This design was run with a modified .lib file in place of the original IHP SG13G2 PDK's. Gate delays, capacitances and power were changed (see the excerpt below), so these are not the results of the original IHP SG13G2. The PDK's .lef, .gds and wire RC files are unchanged.

--- src/rtl/rle_bit_unpacker_pkg.sv ---
// Shared types and constants for the run-length bit unpacker.
// Holds the controller state encoding and the zero-run rule.
package rle_bit_unpacker_pkg;

  typedef enum logic [1:0] {
    IDLE  = 2'd0,
    RUN   = 2'd1,
    WRITE = 2'd2,
    FLUSH = 2'd3
  } rleState_t;

  // A run field of zero stands for the largest run, 2^RUN_W bits.
  localparam bit ZERO_RUN_IS_FULL = 1'b1;

endpackage

--- src/rtl/rle_bit_unpacker_if.sv ---
// Token input and RAM write port of the unpacker, bundled as one interface.
// Both sides are valid/ready: a transfer happens on a rising edge where valid (tok_valid / mem_wr) and ready (tok_ready / mem_ready) are both high; the source holds its payload stable until then.
interface rle_bit_unpacker_if #(
  parameter int ADDR_W = 16,
  parameter int RUN_W  = 8
);
  logic              tok_valid;
  logic              tok_ready;
  logic              tok_bit;
  logic [RUN_W-1:0]  tok_run;
  logic              mem_wr;
  logic [ADDR_W-1:0] mem_addr;
  logic [7:0]        mem_wdata;
  logic              mem_ready;

  modport master (
    output tok_valid, tok_bit, tok_run, mem_ready,
    input  tok_ready, mem_wr, mem_addr, mem_wdata
  );

  modport slave (
    input  tok_valid, tok_bit, tok_run, mem_ready,
    output tok_ready, mem_wr, mem_addr, mem_wdata
  );
endinterface

--- src/rtl/rle_bit_unpacker_fill_mask.sv ---
// Sets n bits of the partial byte, from position bitIdx downward, to value b.
// Flags when the lowest written bit is bit 0, i.e. the byte is full.
module rle_fill_mask (
  input  logic [2:0] bitIdx,
  input  logic [3:0] n,
  input  logic       b,
  input  logic [7:0] partial,
  output logic [7:0] newPartial,
  output logic       byteComplete
);
  logic [3:0] bitsLeft;
  logic [3:0] lowBit;
  logic [8:0] upper;
  logic [8:0] lower;
  logic [7:0] mask;

  assign bitsLeft     = {1'b0, bitIdx} + 4'd1;
  assign lowBit       = bitsLeft - n;
  assign upper        = (9'd1 << bitsLeft) - 9'd1;
  assign lower        = (9'd1 << lowBit) - 9'd1;
  assign mask         = upper[7:0] & ~lower[7:0];
  assign newPartial   = b ? (partial | mask) : (partial & ~mask);
  assign byteComplete = (lowBit == 4'd0);
endmodule

--- src/rtl/rle_bit_unpacker.sv ---
// Expands run-length tokens into an MSB-first bitstream and writes it to RAM
// one byte at a time; a flush writes out any partially filled byte.
module rle_bit_unpacker
  import rle_bit_unpacker_pkg::*;
#(
  parameter int ADDR_W = 16,
  parameter int RUN_W  = 8
) (
  input  logic              clk,
  input  logic              rst_n,
  input  logic              start,
  input  logic [ADDR_W-1:0] start_addr,
  input  logic              flush,
  rle_bit_unpacker_if.slave bus,
  output logic [ADDR_W-1:0] byte_idx,
  output logic [2:0]        bit_idx,
  output logic              busy,
  output logic              done,
  output rleState_t         dbgState
);
  localparam logic [RUN_W:0] FULL_RUN = {1'b1, {RUN_W{1'b0}}};

  rleState_t      state;
  logic [RUN_W:0] rem;
  logic           runBit;
  logic [7:0]     partial;
  logic [3:0]     bitsLeft;
  logic [3:0]     fillN;
  logic [7:0]     filled;
  logic           byteComplete;
  logic           tokFire;

  // start and flush outrank a token, so the token is held off while either is up.
  assign bus.tok_ready = (state == IDLE) && !flush && !start;
  assign tokFire       = bus.tok_valid && bus.tok_ready;
  assign busy          = (state != IDLE);
  assign dbgState      = state;

  assign bitsLeft = {1'b0, bit_idx} + 4'd1;
  assign fillN    = (rem < (RUN_W+1)'(bitsLeft)) ? rem[3:0] : bitsLeft;

  rle_fill_mask u_fill (
    .bitIdx      (bit_idx),
    .n           (fillN),
    .b           (runBit),
    .partial     (partial),
    .newPartial  (filled),
    .byteComplete(byteComplete)
  );

  always_ff @(posedge clk or negedge rst_n) begin
    if (!rst_n) begin
      state         <= IDLE;
      byte_idx      <= '0;
      bit_idx       <= 3'd7;
      partial       <= 8'h00;
      rem           <= '0;
      runBit        <= 1'b0;
      bus.mem_wr    <= 1'b0;
      bus.mem_addr  <= '0;
      bus.mem_wdata <= 8'h00;
      done          <= 1'b0;
    end else begin
      done <= 1'b0;
      case (state)
        IDLE: begin
          if (start) begin
            byte_idx <= start_addr;
            bit_idx  <= 3'd7;
            partial  <= 8'h00;
          end else if (flush) begin
            state <= FLUSH;
          end else if (tokFire) begin
            rem    <= (bus.tok_run == '0 && ZERO_RUN_IS_FULL) ? FULL_RUN : {1'b0, bus.tok_run};
            runBit <= bus.tok_bit;
            state  <= RUN;
          end
        end
        RUN: begin
          partial <= filled;
          rem     <= rem - (RUN_W+1)'(fillN);
          if (byteComplete) begin
            bus.mem_wr    <= 1'b1;
            bus.mem_addr  <= byte_idx;
            bus.mem_wdata <= filled;
            state         <= WRITE;
          end else begin
            // Run ended inside the byte: keep the partial byte for the next token.
            bit_idx <= bit_idx - fillN[2:0];
            done    <= 1'b1;
            state   <= IDLE;
          end
        end
        WRITE: begin
          if (bus.mem_ready) begin
            bus.mem_wr <= 1'b0;
            byte_idx   <= byte_idx + ADDR_W'(1);
            bit_idx    <= 3'd7;
            partial    <= 8'h00;
            if (rem != '0) begin
              state <= RUN;
            end else begin
              done  <= 1'b1;
              state <= IDLE;
            end
          end
        end
        FLUSH: begin
          if (bit_idx == 3'd7) begin
            done  <= 1'b1;
            state <= IDLE;
          end else begin
            // rem is zero here, so WRITE finishes straight back to IDLE.
            bus.mem_wr    <= 1'b1;
            bus.mem_addr  <= byte_idx;
            bus.mem_wdata <= partial;
            state         <= WRITE;
          end
        end
        default: state <= IDLE;
      endcase
    end
  end
endmodule

--- src/flat_wrapper.sv ---
// flat-port wrapper written by rule: the top's interface ports become plain ports
module rle_bit_unpacker_flat import rle_bit_unpacker_pkg::*;
#(
  parameter int ADDR_W = 16,
  parameter int RUN_W  = 8
)
  (clk, rst_n, start, start_addr, flush, byte_idx, bit_idx, busy, done, dbgState, bus_tok_valid, bus_tok_bit, bus_tok_run, bus_mem_ready, bus_tok_ready, bus_mem_wr, bus_mem_addr, bus_mem_wdata);
  rle_bit_unpacker_if #(.ADDR_W(ADDR_W), .RUN_W(RUN_W)) bus_i ();
  input  logic clk;
  input  logic rst_n;
  input  logic start;
  input  logic [ADDR_W-1:0] start_addr;
  input  logic flush;
  output logic [ADDR_W-1:0] byte_idx;
  output logic [2:0] bit_idx;
  output logic busy;
  output logic done;
  output rleState_t dbgState;
  input wire logic [$bits(bus_i.tok_valid)-1:0] bus_tok_valid;
  input wire logic [$bits(bus_i.tok_bit)-1:0] bus_tok_bit;
  input wire logic [$bits(bus_i.tok_run)-1:0] bus_tok_run;
  input wire logic [$bits(bus_i.mem_ready)-1:0] bus_mem_ready;
  output wire logic [$bits(bus_i.tok_ready)-1:0] bus_tok_ready;
  output wire logic [$bits(bus_i.mem_wr)-1:0] bus_mem_wr;
  output wire logic [$bits(bus_i.mem_addr)-1:0] bus_mem_addr;
  output wire logic [$bits(bus_i.mem_wdata)-1:0] bus_mem_wdata;
  assign bus_i.tok_valid = bus_tok_valid;
  assign bus_i.tok_bit = bus_tok_bit;
  assign bus_i.tok_run = bus_tok_run;
  assign bus_i.mem_ready = bus_mem_ready;
  assign bus_tok_ready = bus_i.tok_ready;
  assign bus_mem_wr = bus_i.mem_wr;
  assign bus_mem_addr = bus_i.mem_addr;
  assign bus_mem_wdata = bus_i.mem_wdata;
  rle_bit_unpacker #(.ADDR_W(ADDR_W), .RUN_W(RUN_W)) u_core (.clk(clk), .rst_n(rst_n), .start(start), .start_addr(start_addr), .flush(flush), .bus(bus_i), .byte_idx(byte_idx), .bit_idx(bit_idx), .busy(busy), .done(done), .dbgState(dbgState));
endmodule
--- config.mk ---
export PLATFORM = ihp-sg13g2
export DESIGN_NAME = rle_bit_unpacker_flat
export DESIGN_NICKNAME = d
export VERILOG_FILES = /design/src/rtl/rle_bit_unpacker_pkg.sv /design/src/rtl/rle_bit_unpacker_if.sv /design/src/rtl/rle_bit_unpacker_fill_mask.sv /design/src/rtl/rle_bit_unpacker.sv /design/src/flat_wrapper.sv
export SDC_FILE = /design/constraint.sdc
export NUM_CORES = 1
export LEC_CHECK = 0
export ABC_AREA = 1
export BUFFER_PORTS_ARGS = -buffer_cell sg13g2_buf_2
export CAP_MARGIN = 20
export CELL_PAD_IN_SITES_DETAIL_PLACEMENT = 0
export CELL_PAD_IN_SITES_GLOBAL_PLACEMENT = 1
export CORE_MARGIN = 20
export CORE_UTILIZATION = 45
export DETAILED_ROUTE_END_ITERATION = 7
export GPL_TIMING_DRIVEN = 0
export LIB_FILES = /design/modified/sg13g2_stdcell_typ_1p20V_25C.lib
export PLACE_DENSITY = 0.83
export SLEW_MARGIN = 20
export SYNTH_ARGS = -nofsm -noshare
export SYNTH_HDL_FRONTEND = slang
export SYNTH_SLANG_ARGS = --single-unit
--- constraint.sdc ---
create_clock -name clk -period 2.9 [get_ports clk]
set_clock_uncertainty 0.15 [all_clocks]
set_input_delay 0.145 -clock clk [delete_from_list [all_inputs] [get_ports clk]]
set_output_delay 0.145 -clock clk [all_outputs]
set_load 0.005 [all_outputs]
--- ihp-sg13g2_excerpts/config.mk ---
# From ihp-sg13g2/config.mk (excerpt)
# A value set with ?= is a default, which the design's own settings replace.
export DONT_USE_CELLS += \
sg13g2_lgcp_1 \
sg13g2_sighold \
sg13g2_slgcp_1 \
sg13g2_dfrbp_2
export IO_PLACER_V ?= Metal2
export IO_PLACER_H ?= Metal3
export CORE_MARGIN ?= 17.5
export PLACE_DENSITY ?= 0.65
export MIN_ROUTING_LAYER    ?= Metal2
export MAX_ROUTING_LAYER    ?= Metal5
--- ihp-sg13g2_excerpts/tech.lef ---
# From ihp-sg13g2/lef/sg13g2_tech.lef (excerpt)
LAYER Metal2
  TYPE ROUTING ;
  DIRECTION VERTICAL ;
  PITCH 0.48 ;
  WIDTH 0.20 ;
END Metal2
LAYER Metal3
  TYPE ROUTING ;
  DIRECTION HORIZONTAL ;
  PITCH 0.42 ;
  WIDTH 0.20 ;
END Metal3
LAYER Metal4
  TYPE ROUTING ;
  DIRECTION VERTICAL ;
  PITCH 0.48 ;
  WIDTH 0.20 ;
END Metal4
LAYER Metal5
  TYPE ROUTING ;
  DIRECTION HORIZONTAL ;
  PITCH 0.42 ;
  WIDTH 0.20 ;
END Metal5
# From ihp-sg13g2/lef/sg13g2_stdcell.lef (excerpt)
SITE CoreSite
  CLASS CORE ;
  SIZE 0.48 BY 3.78 ;
END CoreSite
--- ihp-sg13g2_excerpts/setRC.tcl ---
# From ihp-sg13g2/setRC.tcl (excerpt)
# Resistance in kohm and capacitance in pF, per um of wire. Final timing uses extracted values instead.
set_layer_rc -layer Metal2 -resistance 2.53519E-03 -capacitance 1.69121E-04
set_layer_rc -layer Metal3 -resistance 1.54329E-03 -capacitance 1.82832E-04
set_layer_rc -layer Metal4 -resistance 6.31424E-04 -capacitance 1.66454E-04
set_layer_rc -layer Metal5 -resistance 6.84051E-04 -capacitance 8.57431E-05
set_wire_rc -signal -resistance 2.07259E-03 -capacitance 1.73072E-04
set_wire_rc -clock -resistance 2.48603E-03 -capacitance 1.44812E-04
--- ihp-sg13g2_excerpts/modified/cells.lib ---
/* modified .lib: these are not the original PDK's values */
/* An excerpt, not the whole library; the values are the modified ones that the flow read. Cells:
   for some kinds of gate, the type with the most total area after synthesis of run 1. It also
   covers part of the worst setup path after synthesis of run 1. Delay tables are given for some
   arcs of that path, cut to the rows and columns near its slews and loads. Of an arc's conditions,
   only those that set its delay on the path are kept. The other tables are samples, cut to their
   first index points. Other cells, attributes and tables are omitted. */
/* /design/modified/sg13g2_stdcell_typ_1p20V_25C.lib (modified) */
library (sg13g2_stdcell_typ_1p20V_25C) {
  delay_model : table_lookup;
  capacitive_load_unit (1,pf);
  leakage_power_unit : "1pW";
  time_unit : "1ns";
  voltage_unit : "1V";
  input_threshold_pct_fall : 50;
  input_threshold_pct_rise : 50;
  nom_voltage : 1.2;
  output_threshold_pct_fall : 50;
  output_threshold_pct_rise : 50;
  slew_lower_threshold_pct_fall : 20;
  slew_lower_threshold_pct_rise : 20;
  slew_upper_threshold_pct_fall : 80;
  slew_upper_threshold_pct_rise : 80;
  power_lut_template (POWER_7x7ds1) {
    variable_1 : input_transition_time;
    variable_2 : total_output_net_capacitance;
  }
  lu_table_template (TIMING_DELAY_7x7ds1) {
    variable_1 : input_net_transition;
    variable_2 : total_output_net_capacitance;
  }
  power_lut_template (passive_POWER_7x1ds1) {
    variable_1 : input_transition_time;
  }
  cell (sg13g2_a21oi_1) {
    area : 9.072;
    cell_leakage_power : 127.069;
    pin (Y) {
      direction : "output";
      function : "!((A1*A2)+B1)";
    }
    pin (A1) {
      direction : "input";
      capacitance : 0.00298378;
    }
    pin (A2) {
      direction : "input";
      capacitance : 0.003019;
    }
    pin (B1) {
      direction : "input";
      capacitance : 0.00284951;
    }
  }
  cell (sg13g2_a21oi_2) {
    area : 14.5152;
    pin (Y) {
      direction : "output";
      function : "!((A1*A2)+B1)";
      timing () {
        related_pin : "B1";
        timing_sense : negative_unate;
        timing_type : combinational;
        when : "(A1 * !A2)";
        cell_rise (TIMING_DELAY_7x7ds1) {
          index_1 ("0.0186, 0.0966, 0.174");
          index_2 ("0.001, 0.0468");
          values ( \
            "0.0369833, 0.163022", \
            "0.06077, 0.195439", \
            "0.0746754, 0.226628" \
          );
        }
      }
    }
    pin (A1) {
      direction : "input";
      capacitance : 0.00575491;
    }
    pin (A2) {
      direction : "input";
      capacitance : 0.00601948;
    }
    pin (B1) {
      direction : "input";
      capacitance : 0.00558371;
    }
  }
  cell (sg13g2_buf_1) {
    area : 7.2576;
    cell_leakage_power : 80.5314;
    pin (X) {
      direction : "output";
      function : "A";
    }
    pin (A) {
      direction : "input";
      capacitance : 0.00298767;
    }
  }
  cell (sg13g2_buf_8) {
    area : 23.5872;
    pin (X) {
      direction : "output";
      function : "A";
      timing () {
        related_pin : "A";
        timing_sense : positive_unate;
        timing_type : combinational;
        cell_fall (TIMING_DELAY_7x7ds1) {
          index_1 ("0.0186, 0.0966");
          index_2 ("0.001, 0.1872");
          values ( \
            "0.095822, 0.195448", \
            "0.152301, 0.253766" \
          );
        }
      }
    }
    pin (A) {
      direction : "input";
      capacitance : 0.0113068;
    }
  }
  cell (sg13g2_dfrbpq_1) {
    area : 48.9888;
    cell_leakage_power : 408.413;
    pin (Q) {
      direction : "output";
      function : "IQ";
      timing () {
        related_pin : "CLK";
        timing_sense : non_unate;
        timing_type : rising_edge;
        cell_fall (TIMING_DELAY_7x7ds1) {
          index_1 ("0.0186, 0.0966");
          index_2 ("0.001, 0.0234, 0.039");
          values ( \
            "0.135771, 0.184024, 0.214483", \
            "0.168867, 0.217231, 0.247811" \
          );
        }
      }
    }
    pin (CLK) {
      direction : "input";
      capacitance : 0.0034621;
      internal_power () {
        rise_power (passive_POWER_7x1ds1) {
          index_1 ("0.0186, 0.0966, 0.174");
          values ( \
            "0.0108259, 0.0104473, 0.0104732" \
          );
        }
      }
    }
    pin (D) {
      direction : "input";
      capacitance : 0.00177452;
    }
    pin (RESET_B) {
      direction : "input";
      capacitance : 0.00635832;
    }
    ff (IQ,IQN) {
      clear : "RESET_B'";
      clocked_on : "CLK";
      next_state : "D";
    }
  }
  cell (sg13g2_inv_1) {
    area : 5.4432;
    cell_leakage_power : 48.5125;
    pin (Y) {
      direction : "output";
      function : "!(A)";
      timing () {
        related_pin : "A";
        timing_sense : negative_unate;
        timing_type : combinational;
        cell_fall (TIMING_DELAY_7x7ds1) {
          index_1 ("0.0186, 0.0966");
          index_2 ("0.001, 0.0234");
          values ( \
            "0.0184919, 0.0670978", \
            "0.0369063, 0.109601" \
          );
        }
      }
      internal_power () {
        related_pin : "A";
        rise_power (POWER_7x7ds1) {
          index_1 ("0.0186, 0.0966");
          index_2 ("0.001, 0.0234, 0.039");
          values ( \
            "0.000911022, 0.00117152, 0.00116794", \
            "0.000910752, 0.00102651, 0.00107251" \
          );
        }
      }
    }
    pin (A) {
      direction : "input";
      capacitance : 0.00335492;
    }
  }
  cell (sg13g2_inv_2) {
    area : 7.2576;
    pin (Y) {
      direction : "output";
      function : "!(A)";
      timing () {
        related_pin : "A";
        timing_sense : negative_unate;
        timing_type : combinational;
        cell_fall (TIMING_DELAY_7x7ds1) {
          index_1 ("0.0186, 0.0966, 0.174");
          index_2 ("0.001, 0.0468");
          values ( \
            "0.0160916, 0.0666502", \
            "0.0318228, 0.109042", \
            "0.0399548, 0.140607" \
          );
        }
      }
    }
    pin (A) {
      direction : "input";
      capacitance : 0.00663961;
    }
  }
  cell (sg13g2_mux2_1) {
    area : 18.144;
    cell_leakage_power : 275.9;
    pin (X) {
      direction : "output";
      function : "(!S*A0)+(S*A1)";
      timing () {
        related_pin : "A0";
        timing_sense : positive_unate;
        timing_type : combinational;
        cell_rise (TIMING_DELAY_7x7ds1) {
          index_1 ("0.0186, 0.0966, 0.174");
          index_2 ("0.001, 0.0234");
          values ( \
            "0.0785401, 0.148746", \
            "0.113845, 0.184382", \
            "0.13787, 0.209294" \
          );
        }
      }
    }
    pin (A0) {
      direction : "input";
      capacitance : 0.00330885;
    }
    pin (A1) {
      direction : "input";
      capacitance : 0.00343269;
    }
    pin (S) {
      direction : "input";
      capacitance : 0.00600987;
    }
  }
  cell (sg13g2_nand2_2) {
    area : 10.8864;
    cell_leakage_power : 162.201;
    pin (Y) {
      direction : "output";
      function : "!(A*B)";
      timing () {
        related_pin : "A";
        timing_sense : negative_unate;
        timing_type : combinational;
        cell_rise (TIMING_DELAY_7x7ds1) {
          index_1 ("0.0186, 0.0966");
          index_2 ("0.001, 0.0468");
          values ( \
            "0.0316894, 0.134374", \
            "0.0604064, 0.200496" \
          );
        }
      }
    }
    pin (A) {
      direction : "input";
      capacitance : 0.00598303;
    }
    pin (B) {
      direction : "input";
      capacitance : 0.00611305;
    }
  }
  cell (sg13g2_nor2_1) {
    area : 7.2576;
    cell_leakage_power : 97.0205;
    pin (Y) {
      direction : "output";
      function : "!(A+B)";
      internal_power () {
        related_pin : "B";
        rise_power (POWER_7x7ds1) {
          index_1 ("0.0186, 0.0966, 0.174");
          index_2 ("0.001, 0.0234, 0.039");
          values ( \
            "0.00218997, 0.00259958, 0.00260204", \
            "0.00210819, 0.00235125, 0.00238608", \
            "0.00225926, 0.00232957, 0.00234823" \
          );
        }
      }
    }
    pin (A) {
      direction : "input";
      capacitance : 0.00264539;
    }
    pin (B) {
      direction : "input";
      capacitance : 0.00253958;
    }
  }
  cell (sg13g2_nor2b_2) {
    area : 12.7008;
    pin (Y) {
      direction : "output";
      function : "!(A+!B_N)";
      timing () {
        related_pin : "A";
        timing_sense : negative_unate;
        timing_type : combinational;
        cell_rise (TIMING_DELAY_7x7ds1) {
          index_1 ("0.0186, 0.0966, 0.174");
          index_2 ("0.001, 0.0468");
          values ( \
            "0.0319508, 0.173595", \
            "0.0533575, 0.210333", \
            "0.0641713, 0.245255" \
          );
        }
      }
    }
    pin (A) {
      direction : "input";
      capacitance : 0.00493434;
    }
    pin (B_N) {
      direction : "input";
      capacitance : 0.00233201;
    }
  }
  cell (sg13g2_o21ai_1) {
    area : 9.072;
    cell_leakage_power : 130.439;
    pin (Y) {
      direction : "output";
      function : "!((A1+A2)*B1)";
      timing () {
        related_pin : "B1";
        timing_sense : negative_unate;
        timing_type : combinational;
        when : "(!A1 * A2)";
        cell_fall (TIMING_DELAY_7x7ds1) {
          index_1 ("0.0186, 0.0966, 0.174");
          index_2 ("0.001, 0.0234");
          values ( \
            "0.0332804, 0.136709", \
            "0.0559374, 0.179746", \
            "0.0679686, 0.216537" \
          );
        }
      }
    }
    pin (A1) {
      direction : "input";
      capacitance : 0.00293325;
    }
    pin (A2) {
      direction : "input";
      capacitance : 0.00290632;
    }
    pin (B1) {
      direction : "input";
      capacitance : 0.00279238;
    }
  }
  cell (sg13g2_or2_1) {
    area : 9.072;
    cell_leakage_power : 155.108;
    pin (X) {
      direction : "output";
      function : "(A+B)";
      timing () {
        related_pin : "A";
        timing_sense : positive_unate;
        timing_type : combinational;
        cell_rise (TIMING_DELAY_7x7ds1) {
          index_1 ("0.0186, 0.0966, 0.174");
          index_2 ("0.001, 0.0234, 0.039");
          values ( \
            "0.0552394, 0.119894, 0.162459", \
            "0.0916598, 0.156827, 0.199444", \
            "0.115147, 0.181167, 0.223743" \
          );
        }
      }
    }
    pin (A) {
      direction : "input";
      capacitance : 0.00244406;
    }
    pin (B) {
      direction : "input";
      capacitance : 0.00227415;
    }
  }
  cell (sg13g2_xnor2_1) {
    area : 14.5152;
    cell_leakage_power : 136.337;
    pin (Y) {
      direction : "output";
      function : "!(A^B)";
      timing () {
        related_pin : "A";
        timing_sense : non_unate;
        timing_type : combinational;
        cell_rise (TIMING_DELAY_7x7ds1) {
          index_1 ("0.0186, 0.0966, 0.174");
          index_2 ("0.001, 0.0234");
          values ( \
            "0.0924734, 0.316906", \
            "0.139294, 0.371591", \
            "0.16838, 0.418824" \
          );
        }
      }
    }
    pin (A) {
      direction : "input";
      capacitance : 0.00725211;
    }
    pin (B) {
      direction : "input";
      capacitance : 0.00656392;
    }
  }
}
Results with the modified .lib:
=== Use of the excerpt's cells after synthesis of run 1 ===
{| class="wikitable"
|+ Instances and area
! cell type !! count !! total area (um^2)
|-
| dfrbpq_1 || 65 || 3184.3
|-
| inv_1 || 113 || 615.1
|-
| nor2_1 || 84 || 609.6
|-
| a21oi_1 || 62 || 562.5
|-
| o21ai_1 || 24 || 217.7
|-
| a21oi_2 || 11 || 159.7
|-
| xnor2_1 || 8 || 116.1
|-
| buf_1 || 10 || 72.6
|-
| mux2_1 || 4 || 72.6
|-
| buf_8 || 2 || 47.2
|-
| nand2_2 || 4 || 43.5
|-
| nor2b_2 || 3 || 38.1
|-
| or2_1 || 2 || 18.1
|-
| inv_2 || 2 || 14.5
|-
| other types (16) || 106 || 1189.4
|-
| total || 500 || 6961.0
|}

=== Cell delays on the worst setup path before layout of run 1 ===
OpenSTA, ideal clock, no wires.

* Path type: register to register
* Launch clock arrival: 0.0000 ns

{| class="wikitable"
|+ Arc by arc
! cell type !! timing arc !! edges !! input slew (ns) !! load (pF) !! arc delay (ns)
|-
| dfrbpq_1 || CLK->Q || rise->fall || 0.0000 || 0.0111 || 0.1497
|-
| buf_8 || A->X || fall->fall || 0.0383 || 0.0371 || 0.1295
|-
| nor3_2 || A->Y || fall->rise || 0.0455 || 0.0197 || 0.1690
|-
| nor2_2 || B->Y || rise->fall || 0.1687 || 0.0103 || 0.0770
|-
| nor2_2 || B->Y || fall->rise || 0.0532 || 0.0068 || 0.0616
|-
| inv_2 || A->Y || rise->fall || 0.0539 || 0.0099 || 0.0354
|-
| nor2b_2 || A->Y || fall->rise || 0.0253 || 0.0058 || 0.0487
|-
| nor2b_2 || B_N->Y || rise->rise || 0.0471 || 0.0115 || 0.1284
|-
| buf_8 || A->X || rise->rise || 0.0694 || 0.0454 || 0.1490
|-
| o21ai_1 || B1->Y || rise->fall || 0.0576 || 0.0121 || 0.1010
|-
| nor3_2 || C->Y || fall->rise || 0.0976 || 0.0126 || 0.1289
|-
| nor2_2 || A->Y || rise->fall || 0.1291 || 0.0127 || 0.0835
|-
| a21oi_2 || B1->Y || fall->rise || 0.0542 || 0.0167 || 0.0923
|-
| nor3_2 || C->Y || rise->fall || 0.0906 || 0.0152 || 0.0679
|-
| nor3_2 || C->Y || fall->rise || 0.0585 || 0.0050 || 0.0796
|-
| nor2_2 || B->Y || rise->fall || 0.0768 || 0.0048 || 0.0427
|-
| nor2_2 || B->Y || fall->rise || 0.0270 || 0.0107 || 0.0660
|-
| a21oi_2 || A1->Y || rise->fall || 0.0660 || 0.0048 || 0.0567
|-
| nor2_2 || B->Y || fall->rise || 0.0388 || 0.0034 || 0.0459
|-
| inv_1 || A->Y || rise->fall || 0.0375 || 0.0018 || 0.0249
|}

* Data arrival time: 1.7376 ns
* Data required time: 2.6480 ns
* Path slack: 0.9103 ns

Results with the modified .lib:
==> results.txt, run 1 <==
The H-tree generated during clock tree synthesis spans 4 levels. The worst path required time came out at 3.25 ns. The total count of hold-check failures in the final report is 0.

The combinational family with the most area after synthesis is simple AND/OR/NAND/NOR gates. The worst relative slew slack came out at 81.8%. The synthesized-area fraction occupied by ao, oa, aoi and oai cells came out at 19.3%. The antenna diode count is 0. The clock network fraction of design power is 16.2%. The final count of negative-setup-slack endpoints came out at 0. The min-delay analysis places its worst path in the category flop to flop. The overall track demand over capacity in global routing came out at 8.30%. The power density over cell area came out at 497 mW/mm^2. The number of fillers in the final layout came out at 827.

For this block, the via count after detailed routing is 3,759. The total congestion overflow is 0. The post-synthesis net count is 531. The DRC violation count after routing came out at 0. The highest ir drop seen on vdd is 0.0113 V.

The switching power came out at 1.69 mW. The number of antenna violations at the first check in global routing came out at 0. The count of routing violations after the opening detailed-route iteration is 166. The share of total power dissipated in sequential elements is 42.8%.

Setup repair after global routing left no endpoint under its margin. After layout, the minimum clock period comes to 2.70 ns. The routed length on Metal3 is 7460 um. The cell chosen for the clock root is sg13g2_buf_4. In this run the most critical hold path is launched from u_core.partial[5]. The critical-path maximum fanout is 8. The tool flagged a number of max-cap violations equal to 0. The number of max-slew violations in the final report is 0. Synthesis produced 500 cells. For this run, the slowest stage of the critical path takes 0.23 ns. The library cell used most frequently in the layout, excluding fill and tap cells, is sg13g2_inv_1.

The post-synthesis mux area share is 1.04%. The die outline width is 164 um. STA classifies the critical path endpoint as a flop.

The synthesized area per cell is 13.9 sq um. The area added between synthesis and finish came out at 30.8%. The design draws 4.53 mW. The checks that failed: fanout limit. The routed wire length is 16,100 um. The library cells used most frequently in the layout, excluding fill and tap cells, are 113 x sg13g2_inv_1, 99 x sg13g2_buf_2, 84 x sg13g2_nor2_1, 65 x sg13g2_dfrbpq_1, 61 x sg13g2_a21oi_1. The later-pin clock latency in the skew report is 0.61 ns. The synthesized cell area is 0.00696 sq mm. Cells with a size suffix above 1 make up 26.4% of the layout. The number of different library cells used by synthesis comes to 30. The Metal4 layer wire length in the routed design is 620 um. The clock edge transition at the registers on the reported setup and hold paths came out at 0.07 ns. The cell-internal power is 2.84 mW. Combinational cells account for 41.0% of the total power. The total number of clock tree sinks came out at 65. The number of global-route vias before repair came to 3,803. For this block, wires on Metal2 add up to 8040 um. The count of nets left with antenna violations after detail routing is 0.

The final-stage net count came out at 699. The placed wire-length estimate after detailed placement came out at 12,400 um. The xor/xnor share of the synthesized area is 1.88%. The first-pass iteration count of the detailed router is 4. The mean number of vias per cell is 5.52.

The post-synthesis simple-gate area fraction is 20.5%. The standard-cell row count is 32. The number of max-fanout violations in the final report is 1. The maximum number of pins on one net before global-route repair came out at 17. The TritonCTS buffer count is 17.

Routability-driven placement finished with a final weighted congestion of 0.482. The worst setup path startpoint is u_core.bit_idx[2]. The kind of start point of the critical path is a flop. The starting density of the core is 46.5%. The longest clock path from root to sink contains 2 buffers. For this run, the top clock speed supported by timing is 0.370 GHz. The startpoint identified for the worst register-to-register timing path is u_core.bit_idx[2]. Dividing the detail-routed wire length by the instance count gives 23.7 um. For this run, the number of Yosys warnings is 1. TritonCTS built the clock tree. The switching power as a share of total power is 37.3%. The run finished, with violations left. The height of the die came out at 164 um.

At the pin with the least slew margin, the transition time is 0.456 ns. The sequential share of the synthesized area is 45.7%. The share of the cycle needed by the critical path after routing came out at 93.2%. After routing, the total negative slack on setup checks comes to 0 ns.

The most prevalent standard cell on the critical path is sg13g2_buf_1. For this design the static power due to leakage is 418 nW. The number of well-tap cells placed came out at 0. The data arrival time of the critical path is 3.05 ns.

The global-route wire length before repair is 25,000 um. The area enclosed by the die boundary came out at 0.0270 sq mm. The post-synthesis sequential element count came out at 65. On the critical path, the stage with the largest delay is an instance of sg13g2_nor3_2. The count of buffers added on input and output ports is 79. The area inside the core boundary is 0.0150 sq mm. The count of boundary I/O pins is 80. The critical path is of the flop to flop type. The signal on the critical path passes through buf_8 > buf_8 > nor3_2 > buf_1 > buf_1 > buf_1 > buf_2 > buf_1 > buf_1 > buf_1 > buf_1 > inv_1 > nor3_2 > nor2_1 > nor2_2 > inv_1 > nor3_2 > a21oi_2 > o21ai_1 > nand2_1.
==> what timing repair did <==
| item | 4_1_cts | 5_1_grt |
|---|---|---|
| setup endpoints to repair | 36 | 36 |
| pin swaps | 1 | 4 |
| setup buffers | 10 | 0 |
| hold buffers | 33 | 0 |
| hold endpoints to repair | 32 | 0 |
| gates resized for setup | 6 | 13 |
==> Yosys cell counts (all sizes together) <==
library cell / count / area (sq um)
nor2: 102 / 806
nand4: 1 / 10.9
a21o: 12 / 152
mux2: 4 / 72.6
a22oi: 23 / 250
a21oi: 73 / 722
nand2: 8 / 72.6
or2: 2 / 18.1
xnor2: 8 / 116
nand3: 1 / 9.07
nand2b: 1 / 9.07
nor2b: 12 / 120
nor3: 26 / 308
dfrbpq: 65 / 3180
xor2: 1 / 14.5
inv: 116 / 640
buf: 16 / 161
o21ai: 24 / 218
nor4: 5 / 76.2
==> area by class of cell <==
| cell class | instances | area [sq um] | area share (%) |
|---|---|---|---|
| flip-flops and latches | 65 | 3180 | 35.0 |
| multi-input cells | 303 | 3000 | 32.9 |
| repair buffers | 149 | 1570 | 17.3 |
| clock buffers | 32 | 528 | 5.80 |
| plain buffers | 16 | 176 | 1.93 |
| inverters | 116 | 640 | 7.04 |
==> critical path: cells and delay by family (launching register included) <==
kind	cells	cell delay [ns]
compound gates	2	0.19
simple gates	6	0.72
flops	1	0.18
buf+inv	12	1.34
==> power groups by stage <==
stage | registers (mW) | clock network [mW] | logic [mW]
6_report | 1.94 | 0.734 | 1.86
3_3_place_gp | 1.95 | 0 | 1.66
5_1_grt | 1.98 | 0.786 | 2.09
3_5_place_dp | 1.96 | 0 | 1.75
4_1_cts | 1.94 | 0.743 | 1.82
2_1_floorplan | 1.91 | 0 | 1.12
==> routing by layer <==
| layer | up-vias | GRT usage, % | share of wire (%) |
|---|---|---|---|
| Metal1 | 2000 | - | - |
| Metal2 | 1662 | 20.3 | 50 |
| Metal3 | 97 | 13.7 | 46 |
| Metal4 | 0 | 0 | 3.8 |
| Metal5 | - | 0 | 0 |
==> path summary, 6_finish.rpt <==
kind                                                 to  slack [ns]  depth (start not counted)
worst min register to register        u_core.partial[5]        0.13                          2
worst max-delay path                      u_core.rem[8]        0.20                         20
max in group asynchronous       u_core.bus.mem_wdata[0]        1.14                          5
worst max register to register            u_core.rem[8]        0.20                         20
worst min-delay path                  u_core.partial[5]        0.13                          2
min in group asynchronous                 u_core.runBit        0.44                          3
==> logic make-up (layout without fill, tap and decap cells) <==
| family | Yosys count | in the layout |
|---|---|---|
| muxes | 4 | 4 |
| buffers and inverters | 132 | 313 |
| and+or+nand+nor | 158 | 158 |
| DFF | 65 | 65 |
| AOI/OAI and AO/OA | 132 | 132 |
| xor gates and xnor gates | 9 | 9 |
==> through the flow <==
stage | utilization (%) | hold slack (ns) | area [sq um] | setup WS [ns] | cells
2_1_floorplan | - | 0.0804 | 6960 | 0.910 | 500
3_3_place_gp | 51.3 | 0.108 | 7680 | 0.582 | 579
3_5_place_dp | 52.6 | 0.109 | 7880 | -0.294 | 607
4_1_cts | 60.3 | 0.127 | 9030 | 0.0163 | 682
5_1_grt | 60.8 | 0.141 | 9100 | 0.00306 | 681
6_report | 60.8 | 0.127 | 9100 | 0.199 | 681
==> sequential cells by signal (all words and copies together) (netlist names) <==
| signal | cells |
|---|---|
| u_core.bit_idx | 3 |
| u_core.runBit | 1 |
| u_core.bus.mem_wdata | 8 |
| u_core.done | 1 |
| u_core.dbgState | 2 |
| u_core.partial | 8 |
| u_core.byte_idx | 16 |
| u_core.bus.mem_addr | 16 |
| u_core.rem | 9 |
| u_core.bus.mem_wr | 1 |
Power figures use the tool's default switching activity.
==> inputs of run 2 (changes only) <==
--- a/config.mk
+++ b/config.mk
@@ -11,11 +11,11 @@
 export CELL_PAD_IN_SITES_DETAIL_PLACEMENT = 0
 export CELL_PAD_IN_SITES_GLOBAL_PLACEMENT = 1
 export CORE_MARGIN = 20
-export CORE_UTILIZATION = 45
+export CORE_UTILIZATION = 47
 export DETAILED_ROUTE_END_ITERATION = 7
 export GPL_TIMING_DRIVEN = 0
 export LIB_FILES = /design/modified/sg13g2_stdcell_typ_1p20V_25C.lib
-export PLACE_DENSITY = 0.83
+export PLACE_DENSITY = 0.86
 export SLEW_MARGIN = 20
 export SYNTH_ARGS = -nofsm -noshare
 export SYNTH_HDL_FRONTEND = slang
Results with the modified .lib:
==> run 2 against run 1 <==
Against the previous run: utilization is 3.0 points higher; global-route usage grew 0.70 points; the flow still finishes with violations (fanout limit); clock-buffer cell count unchanged; combinational power about the same; final cell count decreased by 0.44%.
==> results.txt, run 2 (synthesized netlist as in run 1, its figures left out) <==
The number of max-fanout violations in the final report is 1. The data arrival time of the critical path is 3.07 ns. The flow ran to the end, but the final reports show violations. The global-route wire length before repair is 26,600 um. The floorplan step set the die height to 162 um.

Dividing the final minimum period by the clock period gives 93.6%. The number of antenna violations at the first check in global routing came to 0. Along the worst hold path, the cell count comes to 2. The overall track demand over capacity in global routing came out at 9.00%. The number of buffers between clock root and the deepest sink came out at 2. The area added between synthesis and finish came out at 30.4%. The placed wire-length estimate after detailed placement is 12,800 um.

The number of global-route vias before repair is 3,931. The later-pin clock latency in the skew report came out at 0.61 ns. The routability congestion estimate is 0.507.

The worst relative slew slack is 81.1%. Summed over all layers, the routed wires come to 16,800 um. In the routed layout, each cell is associated on average with a via count of 5.68.

The number of violations of the max-capacitance limit came out at 0. The fmax came out at 0.368 GHz. The count of nets left with antenna violations after detail routing came out at 0. The total congestion overflow is 0.

The cell chosen for the clock root is sg13g2_buf_4. For the worst flop-to-flop path, the logic depth is 21. At the worst endpoint, the required time is 3.26 ns. The number of max-slew violations in the final report was 0. The port buffer count came out at 79.

The tightest min-delay check is of the flop to flop type. For this design the static power due to leakage is 379 nW. The average routed wire per standard cell is 24.7 um. The antenna diode count came out at 0. The H-tree depth came out at 4. TritonCTS built the clock tree.

The actual transition at the worst max-transition pin is 0.475 ns. The die outline width came out at 162 um. In the final layout, the registers with the most flip-flops are u_core.bus.mem_addr x16, u_core.byte_idx x16, u_core.rem x9. The clock edge transition at the registers on the reported setup and hold paths is 0.06 ns.

The checks that failed: fanout limit. Once layout is complete, the cells apart from fillers number 678. The count of routing violations after the opening detailed-route iteration is 247. 80 I/O pins were placed.

The floorplan step defined a core boundary enclosing 0.0142 sq mm. The DRC violation count after routing came out at 0. The endpoint identified for the worst register-to-register timing path is u_core.bus.mem_wdata[2].

The standard-cell row count came out at 31. The final count of negative-setup-slack endpoints is 0. Summing internal, switching and leakage power gives 4.56 mW. The path with the worst hold slack has its endpoint at u_core.partial[5]. The total number of clock tree sinks is 65.

The total count of hold-check failures in the final report is 0. TritonCTS created 17 clock buffers. The worst register-to-register path begins at u_core.bit_idx[2].

The number of well-tap cells placed came out at 0. The number of vias in the routed layout came out at 3,850. Leaving out fill and tap cells, the most frequent cell in the layout is sg13g2_inv_1.

The starting density of the core came out at 48.9%. In this run the most critical hold path is launched from u_core.partial[5]. The kind of start point of the critical path is a flop. The maximum number of pins on one net before global-route repair is 17. STA classifies the critical path endpoint as a flop. The library cells used most frequently in the layout, excluding fill and tap cells, are 113 x sg13g2_inv_1, 97 x sg13g2_buf_2, 83 x sg13g2_nor2_1, 65 x sg13g2_dfrbpq_1, 62 x sg13g2_a21oi_1. Of all nets on the critical path, the largest fanout is 8. The critical path in this run is classified as flop to flop.

The worst-case register-to-register setup slack is 0.19 ns. The fraction of layout cells with a size suffix above 1 came out at 26.1%. VDD sags by at most 0.00753 V.

The number of fillers in the final layout came out at 732. The power density over cell area came out at 503 mW/mm^2. Setup repair after global routing left no endpoint under its margin. The post-layout minimum cycle time came out at 2.71 ns. For this run, the detailed router's first-pass iteration total came to 4.

Including well taps, the total number of placed cells is 608. The final-stage net count came out at 696. The area enclosed by the die boundary came out at 0.0261 sq mm.
## run 2: cell count changes in the layout (fill, tap and decap cells not counted)
cell,before,now
sg13g2_nor2_2,18,19
sg13g2_buf_2,99,97
sg13g2_nor2_1,84,83
sg13g2_buf_8,20,19
sg13g2_a21oi_1,61,62
sg13g2_buf_1,39,37
sg13g2_dlygate4sd3_1,33,35
sg13g2_a21oi_2,12,11
## run 2: final cells by class
cell class | instances | area, sq um | area share (%)
Multi-Input combinational cell | 303 | 3000 | 33.0
Clock buffer | 32 | 528 | 5.82
Sequential cell | 65 | 3180 | 35.1
Buffer | 15 | 152 | 1.68
Timing Repair Buffer | 147 | 1570 | 17.3
Inverter | 116 | 640 | 7.06
## run 2: worst max-delay path by stage
stage	from	to	slack, ns
after floorplan	u_core.bit_idx[2]	u_core.bus.mem_wdata[5]	0.91
after global placement	u_core.bit_idx[2]	u_core.bus.mem_addr[8]	0.58
after detailed placement	u_core.bit_idx[2]	u_core.bus.mem_addr[11]	-0.37
after CTS	u_core.bit_idx[2]	u_core.bus.mem_wdata[4]	0.03
after global routing	u_core.bit_idx[2]	u_core.partial[2]	0.003
final	u_core.bit_idx[2]	u_core.bus.mem_wdata[2]	0.19
## run 2: power by group
part / internal, mW / switching [mW]
clock network: 0.408 / 0.337
logic: 0.694 / 1.19
registers: 1.74 / 0.196
total: 2.84 / 1.72
## run 2: repair_timing
item | 4_1_cts | 5_1_grt
resized for setup | 9 | 7
hold endpoints to repair | 31 | 0
setup endpoints to repair | 36 | 35
setup buffers | 4 | 0
hold buffers | 35 | 0
pin swaps | 1 | 2
## run 2: through the flow
step | hold WS, ns | worst slack, ns | cell area [sq um] | util (%) | setup TNS (ns)
4_1_cts | 0.126 | 0.0350 | 9040 | 63.5 | 0
2_1_floorplan | 0.0804 | 0.910 | 6960 | - | 0
6_report | 0.130 | 0.185 | 9080 | 63.8 | 0
3_3_place_gp | 0.107 | 0.577 | 7680 | 54.0 | 0
3_5_place_dp | 0.109 | -0.375 | 7890 | 55.4 | -8.32
5_1_grt | 0.146 | 0.00348 | 9080 | 63.8 | 0
## run 2: per-layer routing
metal | GRT usage, % | vias to the layer above | routed length (um)
Metal3 | 14.0 | 133 | 7280
Metal5 | 0 | - | 0
Metal4 | 0.472 | 0 | 851
Metal1 | - | 1989 | -
Metal2 | 22.6 | 1728 | 8640
## run 2: worst max-delay path, stage by stage, from the launching register on
cell,delay (ns)
sg13g2_dfrbpq_1,0.18
sg13g2_buf_8,0.12
sg13g2_buf_4,0.15
sg13g2_nor3_2,0.23
sg13g2_buf_1,0.21
sg13g2_a21oi_1,0.07
sg13g2_nor2b_2,0.10
sg13g2_nor2b_2,0.07
sg13g2_buf_8,0.14
sg13g2_buf_8,0.14
sg13g2_o21ai_1,0.12
sg13g2_nor3_2,0.16
sg13g2_nor2_2,0.11
sg13g2_nor2_2,0.08
sg13g2_a21oi_2,0.07
sg13g2_inv_1,0.04
sg13g2_nor2_2,0.03
sg13g2_nor3_1,0.17
sg13g2_nor2_2,0.09
sg13g2_a21oi_1,0.09
sg13g2_nor2_1,0.05
sg13g2_inv_1,0.03
==> inputs of run 3 (changes only) <==
--- a/config.mk
+++ b/config.mk
@@ -5,13 +5,12 @@
 export SDC_FILE = /design/constraint.sdc
 export NUM_CORES = 1
 export LEC_CHECK = 0
-export ABC_AREA = 1
 export BUFFER_PORTS_ARGS = -buffer_cell sg13g2_buf_2
 export CAP_MARGIN = 20
 export CELL_PAD_IN_SITES_DETAIL_PLACEMENT = 0
 export CELL_PAD_IN_SITES_GLOBAL_PLACEMENT = 1
 export CORE_MARGIN = 20
-export CORE_UTILIZATION = 47
+export CORE_UTILIZATION = 48
 export DETAILED_ROUTE_END_ITERATION = 7
 export GPL_TIMING_DRIVEN = 0
 export LIB_FILES = /design/modified/sg13g2_stdcell_typ_1p20V_25C.lib
Results with the modified .lib:
==> run 3 against run 2 <==
Against the previous run: the flow still finishes with violations (fanout limit); register-to-register slack lost 0.02 ns; non-clock buffer count up 19; first-iteration DRC count shrank 5.3%; maximum frequency decreased by 0.88%; clock-buffer cell count did not move; global-route usage is 0.51 points higher; die area is 2.1% lower; via count rose by 2.5%; worst setup slack worse by 0.024 ns; critical path type unchanged; highest routed layer is now Metal5.
==> results.txt, run 3 <==
The CTS tree is built. The total count of hold-check failures in the final report is 0. The largest total area in the synthesized netlist belongs to sg13g2_dfrbpq_1. The library cell used most frequently in the layout, excluding fill and tap cells, is sg13g2_buf_2.

The data arrival time of the critical path came out at 3.09 ns. Routability-driven placement finished with a final weighted congestion of 0.522. Sequential cells account for 46.8% of the total power. The share of the cycle needed by the critical path after routing came out at 94.4%. The area enclosed by the die boundary is 0.0256 sq mm. The worst setup margin came out at 0.161 ns. A synthesized cell averages 15.6 sq um. The final count of negative-setup-slack endpoints came out at 0. The switching power as a share of total power is 34.3%. The repair_antennas step left the layout with diodes totalling 0. The post-synthesis net count is 473. The cell-internal power is 2.73 mW. The kind of end point of the critical path is a flop. The fmax is 0.365 GHz.

In the final layout, the multi-input gates occupy 0.00318 sq mm. The largest registers in the layout are u_core.bus.mem_addr x16, u_core.byte_idx x16, u_core.rem x9. Along the worst path, the maximum fanout reaches 8.

The die outline width came out at 160 um. The routed wire length is 17,700 um. The startpoint identified for the worst hold timing path is u_core.bus.mem_wr. The count of routing violations after the opening detailed-route iteration came out at 234. Counting distinct cell types in the post-synthesis netlist gives 33.

Walking the worst path, the cells encountered are buf_2 > nand2_1 > a21o_1 > buf_1 > buf_2 > nor2_1 > buf_2 > buf_2 > nand2b_1 > o21ai_1 > a221oi_1 > dlygate4sd3_1. CTS built an H-tree with a depth of 4. After clock tree synthesis, the clock-pin slew on the worst setup and hold paths is 0.07 ns.

Leaving out fill and tap cells, the most frequent cells in the layout are 106 x sg13g2_buf_2, 65 x sg13g2_dfrbpq_1, 55 x sg13g2_o21ai_1, 54 x sg13g2_nand2_1, 43 x sg13g2_buf_1. The share of the synthesized area in the top cell type came out at 46.1%. Entering global routing, the biggest net connects 17 pins.

The final reports fail on fanout limit. The cell sitting at the root of the clock tree is a sg13g2_buf_4. Setup repair after global routing left no endpoint under its margin. Sorting the synthesized cells by area gives the leading types as sg13g2_dfrbpq_1 46%, sg13g2_o21ai_1 7.2%, sg13g2_nand2_1 5.7%. The worst setup path startpoint is u_core.dbgState[1]. Setup total negative slack on the finished layout was measured at 0 ns.

The number of vias in the routed layout is 3,948. The number of well-tap cells placed is 0. The pre-CTS setup slack is 0.345 ns. The total congestion overflow came out at 0. The overall track demand over capacity in global routing came out at 9.51%. The worst setup path is of the flop to flop kind. The later-pin clock latency in the skew report came out at 0.62 ns. For the pin with the worst max-slew slack, the measured transition is 0.479 ns. The number of global-route vias before repair is 3,893. For this design, the slowest cell found on the critical path is sg13g2_dlygate4sd3_1. The sequential share of the synthesized area came out at 46.1%.

The worst relative slew slack is 80.9%. In this run the count of I/O pins placed on the die edge is 80. Buffers placed on the I/O ports in this run total 79. The stage delay of the slowest cell on the critical path came out at 0.64 ns.

Dividing the detail-routed via count by the number of cells gives 6.33. Of the total power, the clock network draws 17.7%. The number of antenna violations at the first check in global routing was 0. Among the stages of the critical path, the cell type that occurs most often is sg13g2_buf_2. After detailed routing, the average wire length per cell comes to 28.4 um.

The worst path required time came out at 3.25 ns. After detailed routing, the number of remaining DRC violations is 0. The cell area that synthesis handed to floorplanning was 0.00691 sq mm. The run finished, with violations left. The height of the die came out at 160 um.

The number of fillers in the final layout is 732. The switching power came out at 1.42 mW. The clock passes through at most 2 buffers. The first detailed-routing pass ran for 5 iterations. The kind of start point of the critical path is a flop. At the end of the flow, the number of nets in the layout was 642.

The prevailing post-synth register cell is sg13g2_dfrbpq_1. The area inside the core boundary came out at 0.0140 sq mm. The highest ir drop seen on vdd is 0.0110 V. The number of cells produced by synthesis is 442. The total area of sequential cells came out at 0.00318 sq mm. The number of max-slew violations in the final report is 0. Counting every sink on the clock net gives 65. The class of the tightest hold or removal check is flop to flop.

The total leakage power came out at 369 nW. The global-route wire length before repair is 27,500 um. The worst register-to-register path begins at u_core.dbgState[1]. For this configuration, the core starts out at a cell density of 49.3%. The count of synthesis-stage warnings from yosys is 1.

In the post-synthesis netlist, the cell with the most instances is sg13g2_dfrbpq_1. Per report_power, the combinational group accounts for 35.4% of the total. TritonCTS created 17 clock buffers. The fraction of layout cells with a size suffix above 1 came out at 22.6%. The number of max-fanout violations in the final report is 1. The count of nets left with antenna violations after detail routing is 0. The number of violations of the max-capacitance limit came out at 0. The placed wire-length estimate after detailed placement came out at 13,300 um. From synthesis to final layout, the design area changed by 30.2%. After synthesis, the most frequently instantiated cells are 65 x sg13g2_dfrbpq_1, 55 x sg13g2_o21ai_1, 54 x sg13g2_nand2_1. The post-synthesis sequential element count came out at 65. In this run the power density over the cells is 461 mW/mm^2. Counting I/O delays and the setup requirement, the final critical path takes 2.74 ns. The standard-cell row count is 31.
==> run 3: kinds of logic (layout without fill, tap and decap cells) <==
| kind of cell | count (synthesis) | after routing | synth area share, % |
|---|---|---|---|
| AOI/OAI and AO/OA | 127 | 127 | 18.2 |
| xor gates and xnor gates | 5 | 5 | 1.05 |
| buffers and inverters | 53 | 235 | 7.85 |
| DFF | 65 | 65 | 46.1 |
| muxes | 20 | 20 | 5.25 |
| and+or+nand+nor | 172 | 172 | 21.6 |
==> run 3: critical path, delay by kind of cell, from the launching register on <==
kind | cells | cell delay, ns
buffers and inverters | 6 | 1.58
AND/OR/NAND/NOR | 3 | 0.44
AO/OA/AOI/OAI | 3 | 0.27
flip-flops | 1 | 0.19
==> run 3: layout make-up <==
class / count / share of cell area (%)
sequential: 65 / 35.4
inverter: 22 / 1.35
clock buffer: 32 / 5.87
timing repair buffer: 150 / 17.3
buffer: 31 / 4.70
multi-input combinational: 324 / 35.4
==> run 3: stage by stage <==
| stage | area (sq um) | utilization (%) | hold WS [ns] | instances | power, mW |
|---|---|---|---|---|---|
| floorplan | 6910 | - | 0.0692 | 442 | 2.74 |
| global placement | 7630 | 54.5 | 0.117 | 521 | 3.26 |
| detailed placement | 7890 | 56.3 | 0.115 | 557 | 3.36 |
| CTS | 8990 | 64.2 | 0.135 | 624 | 4.15 |
| global route | 9000 | 64.2 | 0.106 | 624 | 4.40 |
| finish | 9000 | 64.2 | 0.134 | 624 | 4.15 |
==> run 3: what timing repair did <==
action	4_1_cts	5_1_grt
hold endpoints to repair	37	0
resized for setup	0	4
setup endpoints to repair	0	2
hold buffers	35	0
setup buffers	0	0
==> run 3: per-layer routing <==
layer	global-route usage [%]	wire, um	vias up	part of all wire (%)
Metal2	25.1	9510	1860	54
Metal4	0.0353	588	2	3.3
Metal1	-	-	1961	-
Metal5	0	1	-	0.0056
Metal3	14.2	7640	125	43
==> run 3: path summary, 6_finish.rpt <==
kind                       slack [ns]  cells after the start             endpoint
max                              0.16                     12  u_core.byte_idx[13]
min                              0.13                      2    u_core.bus.mem_wr
max reg2reg                      0.16                     12  u_core.byte_idx[13]
min reg2reg                      0.13                      2    u_core.bus.mem_wr
max in group asynchronous        1.00                      5   u_core.byte_idx[8]
min in group asynchronous        0.49                      3    u_core.partial[5]
==> run 3: power groups by stage <==
stage               sequential, mW  combinational, mW  clock [mW]
global route                  1.98               1.63       0.787
detailed placement            1.96               1.40           0
floorplan                     1.92              0.824           0
finish                        1.94               1.47       0.736
global placement              1.96               1.30           0
CTS                           1.94               1.46       0.746
